$ cat config.mk
export PLATFORM = ihp-sg13g2
export DESIGN_NAME = lane_align_ctrl
export DESIGN_NICKNAME = d
export VERILOG_FILES = /design/src/rtl/lane_align_pkg.sv /design/src/rtl/lane_align_lane.sv /design/src/rtl/lane_align_ctrl.sv
export SDC_FILE = /design/constraint.sdc
export NUM_CORES = 1
export LEC_CHECK = 0
export BUFFER_PORTS_ARGS = -buffer_cell sg13g2_buf_4
export CAP_MARGIN = 20
export CORE_MARGIN = 20
export CORE_UTILIZATION = 50
export DETAILED_ROUTE_END_ITERATION = 6
export PLACE_DENSITY = 0.75
export SLEW_MARGIN = 20
export SYNTH_ARGS = -nofsm -noshare
export SYNTH_HDL_FRONTEND = slang
export SYNTH_HIERARCHICAL = 1
export SYNTH_SLANG_ARGS = --single-unit
$ cat constraint.sdc
create_clock -name sys_clk -period 1.56 [get_ports sys_clk]
set_clock_uncertainty 0.1 [all_clocks]
set_input_delay 0.156 -clock sys_clk [delete_from_list [all_inputs] [get_ports sys_clk]]
set_output_delay 0.156 -clock sys_clk [all_outputs]
set_load 0.005 [all_outputs]
$ cat src/rtl/lane_align_pkg.sv
// lane_align_pkg: shared state encoding and position constants for lane alignment
package lane_align_pkg;
    typedef enum logic [2:0] {IDLE, SETTLE, CHECK, SLIP, LOCKED, FAIL} state_t;
    localparam int BEATS_PER_WORD = 2;
    localparam int SLIPS_PER_BEAT = 6;
    localparam int POS_MAX = BEATS_PER_WORD * SLIPS_PER_BEAT - 1;
endpackage

$ cat src/rtl/lane_align_lane.sv
// lane_align_lane: per-lane mismatch tracking, slip position, phase select and bitslip pulse
module lane_align_lane
    import lane_align_pkg::*;
#(
    parameter int WIDTH = 12,
    parameter logic [WIDTH-1:0] TRAIN_PATTERN = 'h0F3
) (
    input  logic             sys_clk,
    input  logic             sys_rst,
    input  logic             clear,
    input  logic             win_start,
    input  logic             check,
    input  logic             win_end,
    input  logic             slip,
    input  logic             word_phase,
    input  logic [WIDTH-1:0] data,
    output logic             bitslip,
    output logic             phase_sel,
    output logic             lane_ok,
    output logic             pass,
    output logic [3:0]       pos
);
    logic mism;
    logic hit_bad;

    assign hit_bad = check && (word_phase == phase_sel) && (data != TRAIN_PATTERN);
    assign pass = !mism && !hit_bad;

    // window bookkeeping; the final window cycle's sample is folded in through pass
    always_ff @(posedge sys_clk) begin
        if (sys_rst) begin
            bitslip   <= 1'b0;
            phase_sel <= 1'b0;
            lane_ok   <= 1'b0;
            mism      <= 1'b0;
            pos       <= '0;
        end else begin
            bitslip <= slip && !lane_ok;
            if (clear) begin
                phase_sel <= 1'b0;
                lane_ok   <= 1'b0;
                mism      <= 1'b0;
                pos       <= '0;
            end else begin
                mism <= win_start ? 1'b0 : (mism | hit_bad);
                if (win_end && pass)
                    lane_ok <= 1'b1;
                if (slip && !lane_ok) begin
                    pos       <= pos + 4'd1;
                    phase_sel <= (pos + 4'd1) >= 4'(SLIPS_PER_BEAT);
                end
            end
        end
    end
endmodule

$ cat src/rtl/lane_align_ctrl.sv
// lane_align_ctrl: training FSM sequencing bitslip and phase select until all lanes match; LANE_ALIGN_STATS_EN adds slip_pos and retrain_cnt
module lane_align_ctrl
    import lane_align_pkg::*;
#(
    parameter int LANES = 4,
    parameter int WIDTH = 12,
    parameter logic [WIDTH-1:0] TRAIN_PATTERN = 'h0F3,
    parameter int SETTLE_CYCLES = 8,
    parameter int MATCH_COUNT = 16
) (
    input  logic                   sys_clk,
    input  logic                   sys_rst,
    input  logic                   start,
    input  logic [LANES*WIDTH-1:0] in_data,
    input  logic                   word_phase,
    output logic [LANES-1:0]       bitslip,
    output logic [LANES-1:0]       phase_sel,
    output logic [LANES-1:0]       lane_ok,
    output logic                   busy,
    output logic                   locked,
`ifdef LANE_ALIGN_STATS_EN
    output logic [LANES*4-1:0]     slip_pos,
    output logic [7:0]             retrain_cnt,
`endif
    output logic                   fail
);
    state_t state;
    logic [8:0] cnt;
    logic start_q;
    logic clear, win_start, win_end, check, slip;
    logic all_ok, any_fail;
    logic [LANES-1:0] pass, at_max;
    logic [3:0] pos [LANES];

    assign clear = start && (state == IDLE || ((state == LOCKED || state == FAIL) && !start_q));
    assign win_start = state == SETTLE && cnt == 9'(SETTLE_CYCLES - 1);
    assign win_end = state == CHECK && cnt == 9'(2 * MATCH_COUNT - 1);
    assign check = state == CHECK;
    assign slip = state == SLIP;
    assign all_ok = &(lane_ok | pass);
    assign any_fail = |(~(lane_ok | pass) & at_max);

    for (genvar i = 0; i < LANES; i++) begin : g_lane
        lane_align_lane #(.WIDTH(WIDTH), .TRAIN_PATTERN(TRAIN_PATTERN)) u_lane (
            .sys_clk    (sys_clk),
            .sys_rst    (sys_rst),
            .clear      (clear),
            .win_start  (win_start),
            .check      (check),
            .win_end    (win_end),
            .slip       (slip),
            .word_phase (word_phase),
            .data       (in_data[i*WIDTH +: WIDTH]),
            .bitslip    (bitslip[i]),
            .phase_sel  (phase_sel[i]),
            .lane_ok    (lane_ok[i]),
            .pass       (pass[i]),
            .pos        (pos[i])
        );
        assign at_max[i] = pos[i] == 4'(POS_MAX);
`ifdef LANE_ALIGN_STATS_EN
        assign slip_pos[i*4 +: 4] = pos[i];
`endif
    end

    // training sequencer with registered status flags; start only matters in IDLE/LOCKED/FAIL
    always_ff @(posedge sys_clk) begin
        if (sys_rst) begin
            state   <= IDLE;
            cnt     <= '0;
            start_q <= 1'b0;
            busy    <= 1'b0;
            locked  <= 1'b0;
            fail    <= 1'b0;
        end else begin
            start_q <= start;
            case (state)
                IDLE, LOCKED, FAIL: begin
                    if (clear) begin
                        state  <= SETTLE;
                        cnt    <= '0;
                        busy   <= 1'b1;
                        locked <= 1'b0;
                        fail   <= 1'b0;
                    end
                end
                SETTLE: begin
                    cnt   <= win_start ? 9'd0 : cnt + 9'd1;
                    state <= win_start ? CHECK : SETTLE;
                end
                CHECK: begin
                    cnt <= win_end ? 9'd0 : cnt + 9'd1;
                    if (win_end) begin
                        state  <= all_ok ? LOCKED : any_fail ? FAIL : SLIP;
                        locked <= all_ok;
                        fail   <= !all_ok && any_fail;
                        busy   <= !all_ok && !any_fail;
                    end
                end
                SLIP: state <= SETTLE;
                default: state <= IDLE;
            endcase
        end
    end

`ifdef LANE_ALIGN_STATS_EN
    // saturating count of trainings started, cleared only by reset
    always_ff @(posedge sys_clk) begin
        if (sys_rst)
            retrain_cnt <= '0;
        else if (clear && retrain_cnt != 8'hFF)
            retrain_cnt <= retrain_cnt + 8'd1;
    end
`endif
endmodule

==> metrics.txt, run 1 <==
status=finished clean; CP Capture Type=flip-flop; diode count=0; Crit Path Max Fanout=6; TAP cells=0; R2R Setup Slk=0.06 ns; final clock period utilization by the worst path=96.35%; post-synth cell types=32; port buffer count=66; CTS clk-pin slew, worst paths=0.05 ns; Row Count=25; sequential area share after synthesis=47.56%; Critical Path AT=1.50 ns; Setup-failing EPs final=0; Clock Latency Late Sink=0.23 ns; Root Driver=buf_4; Yosys warnings=7; vias in the first global route=2421; Peak VDD IR=0.003546 V; Slew headroom=89.94%; synthesized flop and latch total=48; Boundary Pins=67; Synth-to-Final Area Change=32.29%; power density over cell area=358.9 mW/mm^2; Core Box Area=0.009344 sq mm; total track usage=7.289%; CP required=1.56 ns; Pint=1.992 mW; sequential share of power=71.6%; fin. max-slew vios=0; worst reg2reg endpoint=fail; Metal4 wire len=279 microns; per-cell routed wire length=23.16 microns; commonest cells after routing, fill and taps aside=75 x buf_4, 48 x tiehi, 47 x dfrbpq_1; DRT antenna net count=0; WS Path Type=reg2reg; CP Capture Point=fail; pins over their fanout limit=0; Period minus WS final=1.503 ns; Vias=2437; post-DP HPWL=8.326 mm; setup_tns=0 ns; Worst-Margin Slew=0.2523 ns; die area=0.01944 sq mm; wl on Metal2=6.050 mm; Die Ht=139.4 microns; DRT iter0 DRCs=140; Final Hold Fails=0; CTS tree=done; crit path cell chain=inv_2 -> nand3b_1 -> inv_2 -> and2_1 -> a21oi_2 -> nor2_2 -> nand4_1 -> nand4_1 -> nand3b_1 -> a21oi_1; r2r worst-path depth=10; first-pass GRT wire length=15.87 mm; fin nets=499; Clk network pwr share=20.1%; sw frac=15.14%; static leakage=207.9 nW; Max Clk Rate=665.3 MHz; CTS max path bufs=2; nature of the critical path startpoint=flip-flop; cell count after synthesis=303; filler cell count=475; total congestion overflow=0; Logic pwr share=8.3%; Num CTS Buffers=9; sw power=0.3554 mW; first-pass iteration count of the detailed router=4; DR DRC count=0; worst stage delay on the critical path=0.20 ns; commonest non-fill, non-tap cell in the layout=buf_4; R2R Path Start=state[2]; Starting Density=52.91%; layout cell share with drive strength beyond 1=22.70%; CP startpoint=state[2]; largest net degree at the start of global routing=9; Hold WC Path Type=in2reg; Vias/cell=5.476; synthesized area=0.004944 sq mm; TritonCTS Sinks=48; Metal3 wire len=3.976 mm; initial antenna violation count=0; fin cells=445; Die W=139.4 microns; syn_area_per_cell=16.32 sq um; Final Util=70.00%; max-cap viol count=0; Post-Route WL=10.31 mm; unrepaired setup endpoints after global routing=no; Crit-path slowest cell=dfrbpq_2; CTS H-tree lvls=3; routability cong.=0.5209; # placed instances=429
## critical path, delay by kind of cell (launching register included)
kind / cells / cell delay [ns]
flip-flops: 1 / 0.20
AND/OR/NAND/NOR: 6 / 0.77
buffers and inverters: 2 / 0.14
AO/OA/AOI/OAI: 2 / 0.17
## routing by layer
metal | up-vias | part of all wire [%] | track usage [%]
Metal1 | 1328 | - | -
Metal2 | 1059 | 59 | 20.28
Metal3 | 50 | 39 | 10.16
Metal4 | 0 | 2.7 | 0
Metal5 | - | 0 | 0
## Yosys cell counts
cell / n / area [sq um]
and2_1: 13 / 117.9
and3_1: 3 / 38.10
nor4_2: 4 / 87.09
o21ai_1: 17 / 154.2
nand2b_1: 12 / 108.9
nor2_2: 1 / 10.89
buf_1: 6 / 43.55
nor3_1: 11 / 99.79
nand2_1: 10 / 72.58
nor2b_2: 4 / 50.80
xor2_1: 18 / 261.3
xnor2_1: 8 / 116.1
nand3b_1: 7 / 88.91
dfrbpq_1: 48 / 2351
nor2b_1: 13 / 117.9
nor2_1: 39 / 283.0
mux2_1: 1 / 18.14
nor4_1: 3 / 32.66
tiehi: 5 / 36.29
or4_1: 2 / 29.03
a21o_1: 3 / 38.10
and4_1: 5 / 72.58
a221oi_1: 2 / 29.03
a21oi_2: 3 / 43.55
nand3_1: 10 / 90.72
inv_1: 8 / 43.55
nand4_1: 19 / 206.8
buf_8: 2 / 47.17
or3_1: 3 / 38.10
nor3_2: 1 / 16.33
or2_1: 5 / 45.36
a21oi_1: 17 / 154.2
## power by group through the flow
stage                     Sequential (mW)  Clock, mW  Combinational [mW]
final                                1.68      0.471               0.195
after global routing                 1.68      0.530               0.213
after CTS                            1.68      0.492               0.192
after detailed placement             1.70          0               0.188
after global placement               1.70          0               0.185
after floorplan                      1.70          0              0.0819
## final cells by class
cell class / count / area [sq um] / area share (%)
multi-input combinational: 234 / 2449 / 37.45
sequential: 48 / 2353 / 35.98
timing repair buffer: 98 / 1212 / 18.53
tie: 48 / 348.4 / 5.326
clock buffer: 9 / 130.6 / 1.997
inverter: 8 / 47.17 / 0.7212
## cell families after synthesis
kind of cell / after synthesis / share of synthesized area [%]
AOI/OAI and AO/OA: 42 / 8.477
and+or+nand+nor: 165 / 32.51
buffers and inverters: 16 / 2.716
xor gates and xnor gates: 26 / 7.633
other: 5 / 0.7339
DFF: 48 / 47.56
muxes: 1 / 0.3670
## flip-flops by register name, indices dropped and copies added (netlist names)
register / flops
busy: 1
g_lane.u_lane/lane_ok: 4
g_lane.u_lane/bitslip: 4
fail: 1
g_lane.u_lane/phase_sel: 4
locked: 1
start_q: 1
g_lane.u_lane/pos: 16
cnt: 9
g_lane.u_lane/mism: 4
state: 3
## metrics by stage
stage                     area [sq um]  setup WS (ns)  total power [mW]  hold WS, ns
after floorplan                   5256         0.1572             1.786       0.1088
after global placement            6307        0.02616             1.888       0.1853
after detailed placement          6307       0.008294             1.892       0.1936
after CTS                         6472        0.03095             2.363       0.1485
after global routing              6541       0.002361             2.422       0.1363
final                             6541        0.05689             2.347       0.1466
## worst min-delay path by stage
stage / startpoint / end / slack (ns) / cells past startpoint
global route: in_data[37] / g_lane[3].u_lane/lane_ok / 0.14 / 4
detailed placement: busy / busy / 0.19 / 2
global placement: busy / busy / 0.19 / 2
floorplan: sys_rst / g_lane[0].u_lane/bitslip / 0.11 / 1
finish: in_data[37] / g_lane[3].u_lane/lane_ok / 0.15 / 4
CTS: word_phase / g_lane[3].u_lane/mism / 0.15 / 4
## what timing repair did
item	4_1_cts	5_1_grt
hold endpoints to repair	4	0
hold buffers	2	0
setup endpoints to repair	1	8
pin swaps	0	9
setup buffers	0	5
gates resized for setup	1	10
Power figures use the tool's default switching activity.
==> run 2, diff against run 1 <==
--- a/config.mk
+++ b/config.mk
@@ -8,5 +8,5 @@
 export BUFFER_PORTS_ARGS = -buffer_cell sg13g2_buf_4
 export CAP_MARGIN = 20
-export CORE_MARGIN = 20
+export CORE_MARGIN = 35
 export CORE_UTILIZATION = 50
 export DETAILED_ROUTE_END_ITERATION = 6
==> constraint.sdc (replaced) <==
create_clock -name sys_clk -period 1.56 [get_ports sys_clk]
set_clock_uncertainty 0.1 [all_clocks]
set_input_delay 0.312 -clock sys_clk [delete_from_list [all_inputs] [get_ports sys_clk]]
set_output_delay 0.312 -clock sys_clk [all_outputs]
set_load 0.005 [all_outputs]
==> metrics.txt, run 2 (synthesis gave the netlist of run 1 again) <==
status=finished clean; Final Hold Fails=0; R2R Setup Slk=0.05 ns; max-cap viol count=0; max reg flops=16; Crit Path Max Fanout=4; Peak VDD IR=0.004356 V; unrepaired setup endpoints after global routing=yes; Reg with most FFs=g_lane.u_lane/pos; Die W=169.4 microns; Slew headroom=90.02%; Boundary Pins=67; Synth-to-Final Area Change=32.73%; pins over their fanout limit=0; critical path depth=12; fin worst setup slack=0.05059 ns; vias in the first global route=2462; Vias/cell=5.432; post-DP HPWL=9.197 mm; commonest non-fill, non-tap cell in the layout=buf_4; largest registers=g_lane.u_lane/pos: 16 flops, cnt: 9 flops; CP Capture Type=flip-flop; TritonCTS Sinks=48; CP delay by family, top=simple AND/OR/NAND/NOR gates; TAP cells=0; port buffer count=66; Metal3 wire len=4.333 mm; per-cell routed wire length=24.38 microns; fin. max-slew vios=0; worst reg2reg endpoint=state[0]; CTS max path bufs=2; nature of the critical path startpoint=flip-flop; DRT iter0 DRCs=123; total congestion overflow=0; CP Capture Point=state[0]; fin nets=505; initial antenna violation count=0; R2R Path Start=state[2]; Critical Path AT=1.52 ns; DRT antenna net count=0; DR DRC count=0; layout cell share with drive strength beyond 1=21.73%; r2r worst-path depth=12; diode count=0; worst stage delay on the critical path=0.26 ns; static leakage=211.0 nW; CP startpoint=state[2]; routability cong.=0.5269; die area=0.02871 sq mm; total track usage=5.063%; Worst Path Buf+Inv=4; crit path cell chain=inv_2 -> nand3b_1 -> inv_2 -> buf_1 -> and2_2 -> a21oi_2 -> nor2_2 -> buf_1 -> or4_1 -> o21ai_1 -> and2_1 -> o21ai_1; final clock period utilization by the worst path=96.76%; wl on Metal2=6.422 mm; Post-Place Setup Slack=-0.1243 ns; fin cells=451; Setup-failing EPs final=0; Power, Total=2.352 mW; Vias=2450; CTS tree=done; commonest cells after routing, fill and taps aside=76 x buf_4, 48 x tiehi, 47 x dfrbpq_1; min-delay src=sys_rst; Row Count=25; CP required=1.57 ns; Starting Density=52.66%; Crit-path slowest cell=or4_1; Num CTS Buffers=9; largest net degree at the start of global routing=9; Core Box Area=0.009390 sq mm; Root Driver=buf_4; Die Ht=169.4 microns; CTS clk-pin slew, worst paths=0.05 ns; CTS H-tree lvls=3; Metal4 wire len=227 microns; first-pass iteration count of the detailed router=4; first-pass GRT wire length=16.45 mm; Post-Route WL=11.00 mm; Max Clk Rate=662.5 MHz; Worst-Margin Slew=0.2501 ns; Clock Latency Late Sink=0.23 ns; Period minus WS final=1.509 ns; WS Path Type=reg2reg; power density over cell area=358.4 mW/mm^2; # placed instances=439; Hold WC Path Type=in2reg
[run 2: cell types whose count changed in the layout (fill, tap and decap cells not counted), sizes merged]
| cell | change |
|---|---|
| dlygate4sd3 | -2 |
| buf | +8 |
[run 2: worst min path at each step]
stage                                     endpoint  slack (ns)  cells after the start
after floorplan                               busy        0.17                      2
after global placement                        busy        0.18                      2
after detailed placement                      busy        0.19                      2
after CTS                 g_lane[2].u_lane/bitslip        0.13                      2
after global routing                       start_q        0.12                      2
final                     g_lane[2].u_lane/bitslip        0.14                      2
[run 2: worst reg2reg max path, delay by kind of cell (launching register included)]
| family | cells | stage delay (ns) |
|---|---|---|
| AND/OR/NAND/NOR | 5 | 0.59 |
| buffers and inverters | 4 | 0.24 |
| flip-flops | 1 | 0.20 |
| AO/OA/AOI/OAI | 3 | 0.26 |
[run 2: layout make-up]
cell class	count	area, sq um
fillers	479	2827
multi-input cells	234	2442
flip-flops and latches	48	2353
repair buffers	104	1241
tie cells	48	348.4
clock buffers	9	130.6
inverters	8	47.17
[run 2: what timing repair did]
item                                    in CTS  in global routing
gates resized for setup                      1                  8
setup buffers                                0                  3
pin swaps                                    0                  7
hold buffers                                 0                  0
endpoints found under the setup margin       1                  5
[run 2: metal layers]
layer	vias to the layer above	GRT usage [%]	part of all wire (%)
Metal5	-	0	0.12
Metal4	2	0	2.1
Metal3	43	7.457	39
Metal2	1066	13.43	58
Metal1	1339	-	-
[run 2: power by group]
| part | internal (mW) | switching [mW] |
|---|---|---|
| sequential | 1.67 | 0.00573 |
| combinational | 0.102 | 0.0896 |
| clock | 0.212 | 0.267 |
| total | 1.99 | 0.362 |
[run 2: metrics by stage]
| stage | util [%] | area, sq um | hold WS [ns] | setup TNS, ns |
|---|---|---|---|---|
| 2_1_floorplan | - | 5256 | 0.1740 | 0 |
| 3_3_place_gp | 68.00 | 6385 | 0.1814 | -0.4850 |
| 3_5_place_dp | 68.00 | 6385 | 0.1936 | -0.5449 |
| 4_1_cts | 69.41 | 6517 | 0.1297 | 0 |
| 5_1_grt | 69.89 | 6563 | 0.1193 | -0.02435 |
| 6_report | 69.89 | 6563 | 0.1406 | 0 |
==> run 3, diff against run 2 <==
Settings changed: PLACE_DENSITY 0.75 to not set, PLACE_DENSITY_LB_ADDON set to 0.05.
==> metrics.txt, run 3 (synthesis gave the netlist of run 1 again) <==
status=finished clean; Worst Path Buf+Inv=1; Root Driver=buf_4; Hold Path Depth=2; Die W=169.4 microns; R2R Path Start=state[2]; fin. max-slew vios=0; Max Clk Rate=668.5 MHz; dpl cell area=0.006372 sq mm; max-cap viol count=0; Period minus WS final=1.496 ns; Vias=2458; Slew headroom=88.32%; sw frac=15.28%; first-pass GRT wire length=16.45 mm; crit path cell chain=buf_4 -> or4_1 -> nor3_1 -> a21oi_2 -> nor2_1 -> nor2_1 -> nand4_1 -> nand4_1 -> nand2b_1 -> a221oi_1; Setup-failing EPs final=0; Starting Density=52.66%; static leakage=211.6 nW; Num CTS Buffers=9; CTS max path bufs=2; CTS H-tree lvls=3; worst reg2reg endpoint=busy; diode count=0; CTS tree=done; sequential share of power=71.6%; Crit Path Max Fanout=4; Critical Path AT=1.48 ns; Vias/cell=5.426; DRT antenna net count=0; CP delay by family, top=simple AND/OR/NAND/NOR gates; Pint=1.990 mW; routability cong.=0.5469; largest registers=g_lane.u_lane/pos: 16 flops, cnt: 9 flops; Synth-to-Final Area Change=33.25%; die area=0.02871 sq mm; Clock Latency Late Sink=0.23 ns; pins over their fanout limit=0; initial antenna violation count=0; Power, Total=2.349 mW; commonest non-fill, non-tap cell in the layout=buf_4; Boundary Pins=67; final instance area=0.006588 sq mm; min-delay src=start; Peak VDD IR=0.004288 V; vias in the first global route=2544; Reg with most FFs=g_lane.u_lane/pos; total track usage=5.084%; nature of the critical path startpoint=primary input; final clock period utilization by the worst path=95.89%; CP Capture Type=flip-flop; r2r worst-path depth=12; total congestion overflow=0; Row Count=25; R2R Setup Slk=0.08 ns; fin nets=507; Clk network pwr share=20.2%; Core Box Area=0.009390 sq mm; Post-Route WL=10.81 mm; Post-Place Setup Slack=-0.1398 ns; post-DP HPWL=9.043 mm; fin worst setup slack=0.06405 ns; DRT iter0 DRCs=84; first-pass iteration count of the detailed router=4; per-cell routed wire length=23.87 microns; CTS clk-pin slew, worst paths=0.05 ns; port buffer count=66; WS Path Type=in2reg; DR DRC count=0; Logic pwr share=8.2%; WHS Endpoint=start_q; power density over cell area=356.5 mW/mm^2; Final Hold Fails=0; Crit-path slowest cell=nand4_1; commonest cells after routing, fill and taps aside=75 x buf_4, 48 x tiehi, 47 x dfrbpq_1; Die Ht=169.4 microns; max reg flops=16; Worst-Margin Slew=0.2928 ns; TritonCTS Sinks=48; Hold WC Path Type=in2reg; Final Util=70.16%; layout cell share with drive strength beyond 1=21.85%; sw power=0.3589 mW; setup_tns=0 ns; CP required=1.54 ns; largest net degree at the start of global routing=9; TAP cells=0; worst stage delay on the critical path=0.23 ns
## run 3: cell types whose count changed in the layout (fill, tap and decap cells not counted), sizes merged
| cell | before | now |
|---|---|---|
| buf | 113 | 115 |
## run 3: area by class of cell
type,instances,area (sq um)
Inverter,8,47.17
Sequential cell,48,2353
Clock buffer,9,130.6
Fill cell,453,2801
Timing Repair Buffer,106,1268
Tie cell,48,348.4
Multi-Input combinational cell,234,2440
## run 3: repair_timing
action / CTS / global route
pin swaps: 2 / 8
gates cloned: 0 / 0
hold buffers: 0 / 0
gates resized for setup: 2 / 9
setup buffers: 0 / 6
setup endpoints to repair: 4 / 4
## run 3: power groups by stage
stage,registers [mW],logic (mW),clock network [mW]
finish,1.68,0.192,0.476
global route,1.68,0.211,0.529
CTS,1.68,0.189,0.490
detailed placement,1.70,0.188,0
global placement,1.70,0.186,0
floorplan,1.70,0.0819,0
## run 3: worst max path at each step
stage / startpoint / end / slack, ns / depth (start not counted)
finish: in_data[44] / state[1] / 0.06 / 10
CTS: state[2] / fail / 0.007 / 11
global route: state[2] / fail / -0.003 / 11
detailed placement: in_data[32] / state[1] / -0.14 / 10
global placement: state[2] / fail / -0.1 / 11
floorplan: in_data[44] / busy / 0.11 / 9
## run 3: metrics by stage
step | instances | hold slack (ns)
after global routing | 453 | 0.1215
after CTS | 447 | 0.1318
after global placement | 438 | 0.1850
final | 453 | 0.1449
after detailed placement | 438 | 0.1901
after floorplan | 346 | 0.1740
## run 3: worst reg2reg max path, stage by stage (launching register included)
cell      delay [ns]
dfrbpq_2        0.19
inv_2           0.03
nand3b_1        0.11
inv_2           0.09
buf_8           0.09
and2_1          0.09
a21oi_2         0.07
nor2_2          0.07
buf_1           0.09
or4_1           0.12
nor2_1          0.08
or3_1           0.14
o21ai_1         0.08
## run 3: metal layers
layer   vias up  GRT usage [%]  wire length (microns)  part of all wire, %
Metal1     1348              -                      -                    -
Metal2     1066          12.68                   5781                   53
Metal3       44          8.124                   4756                   44
Metal4        0              0                    273                  2.5
Metal5        -              0                      0                    0
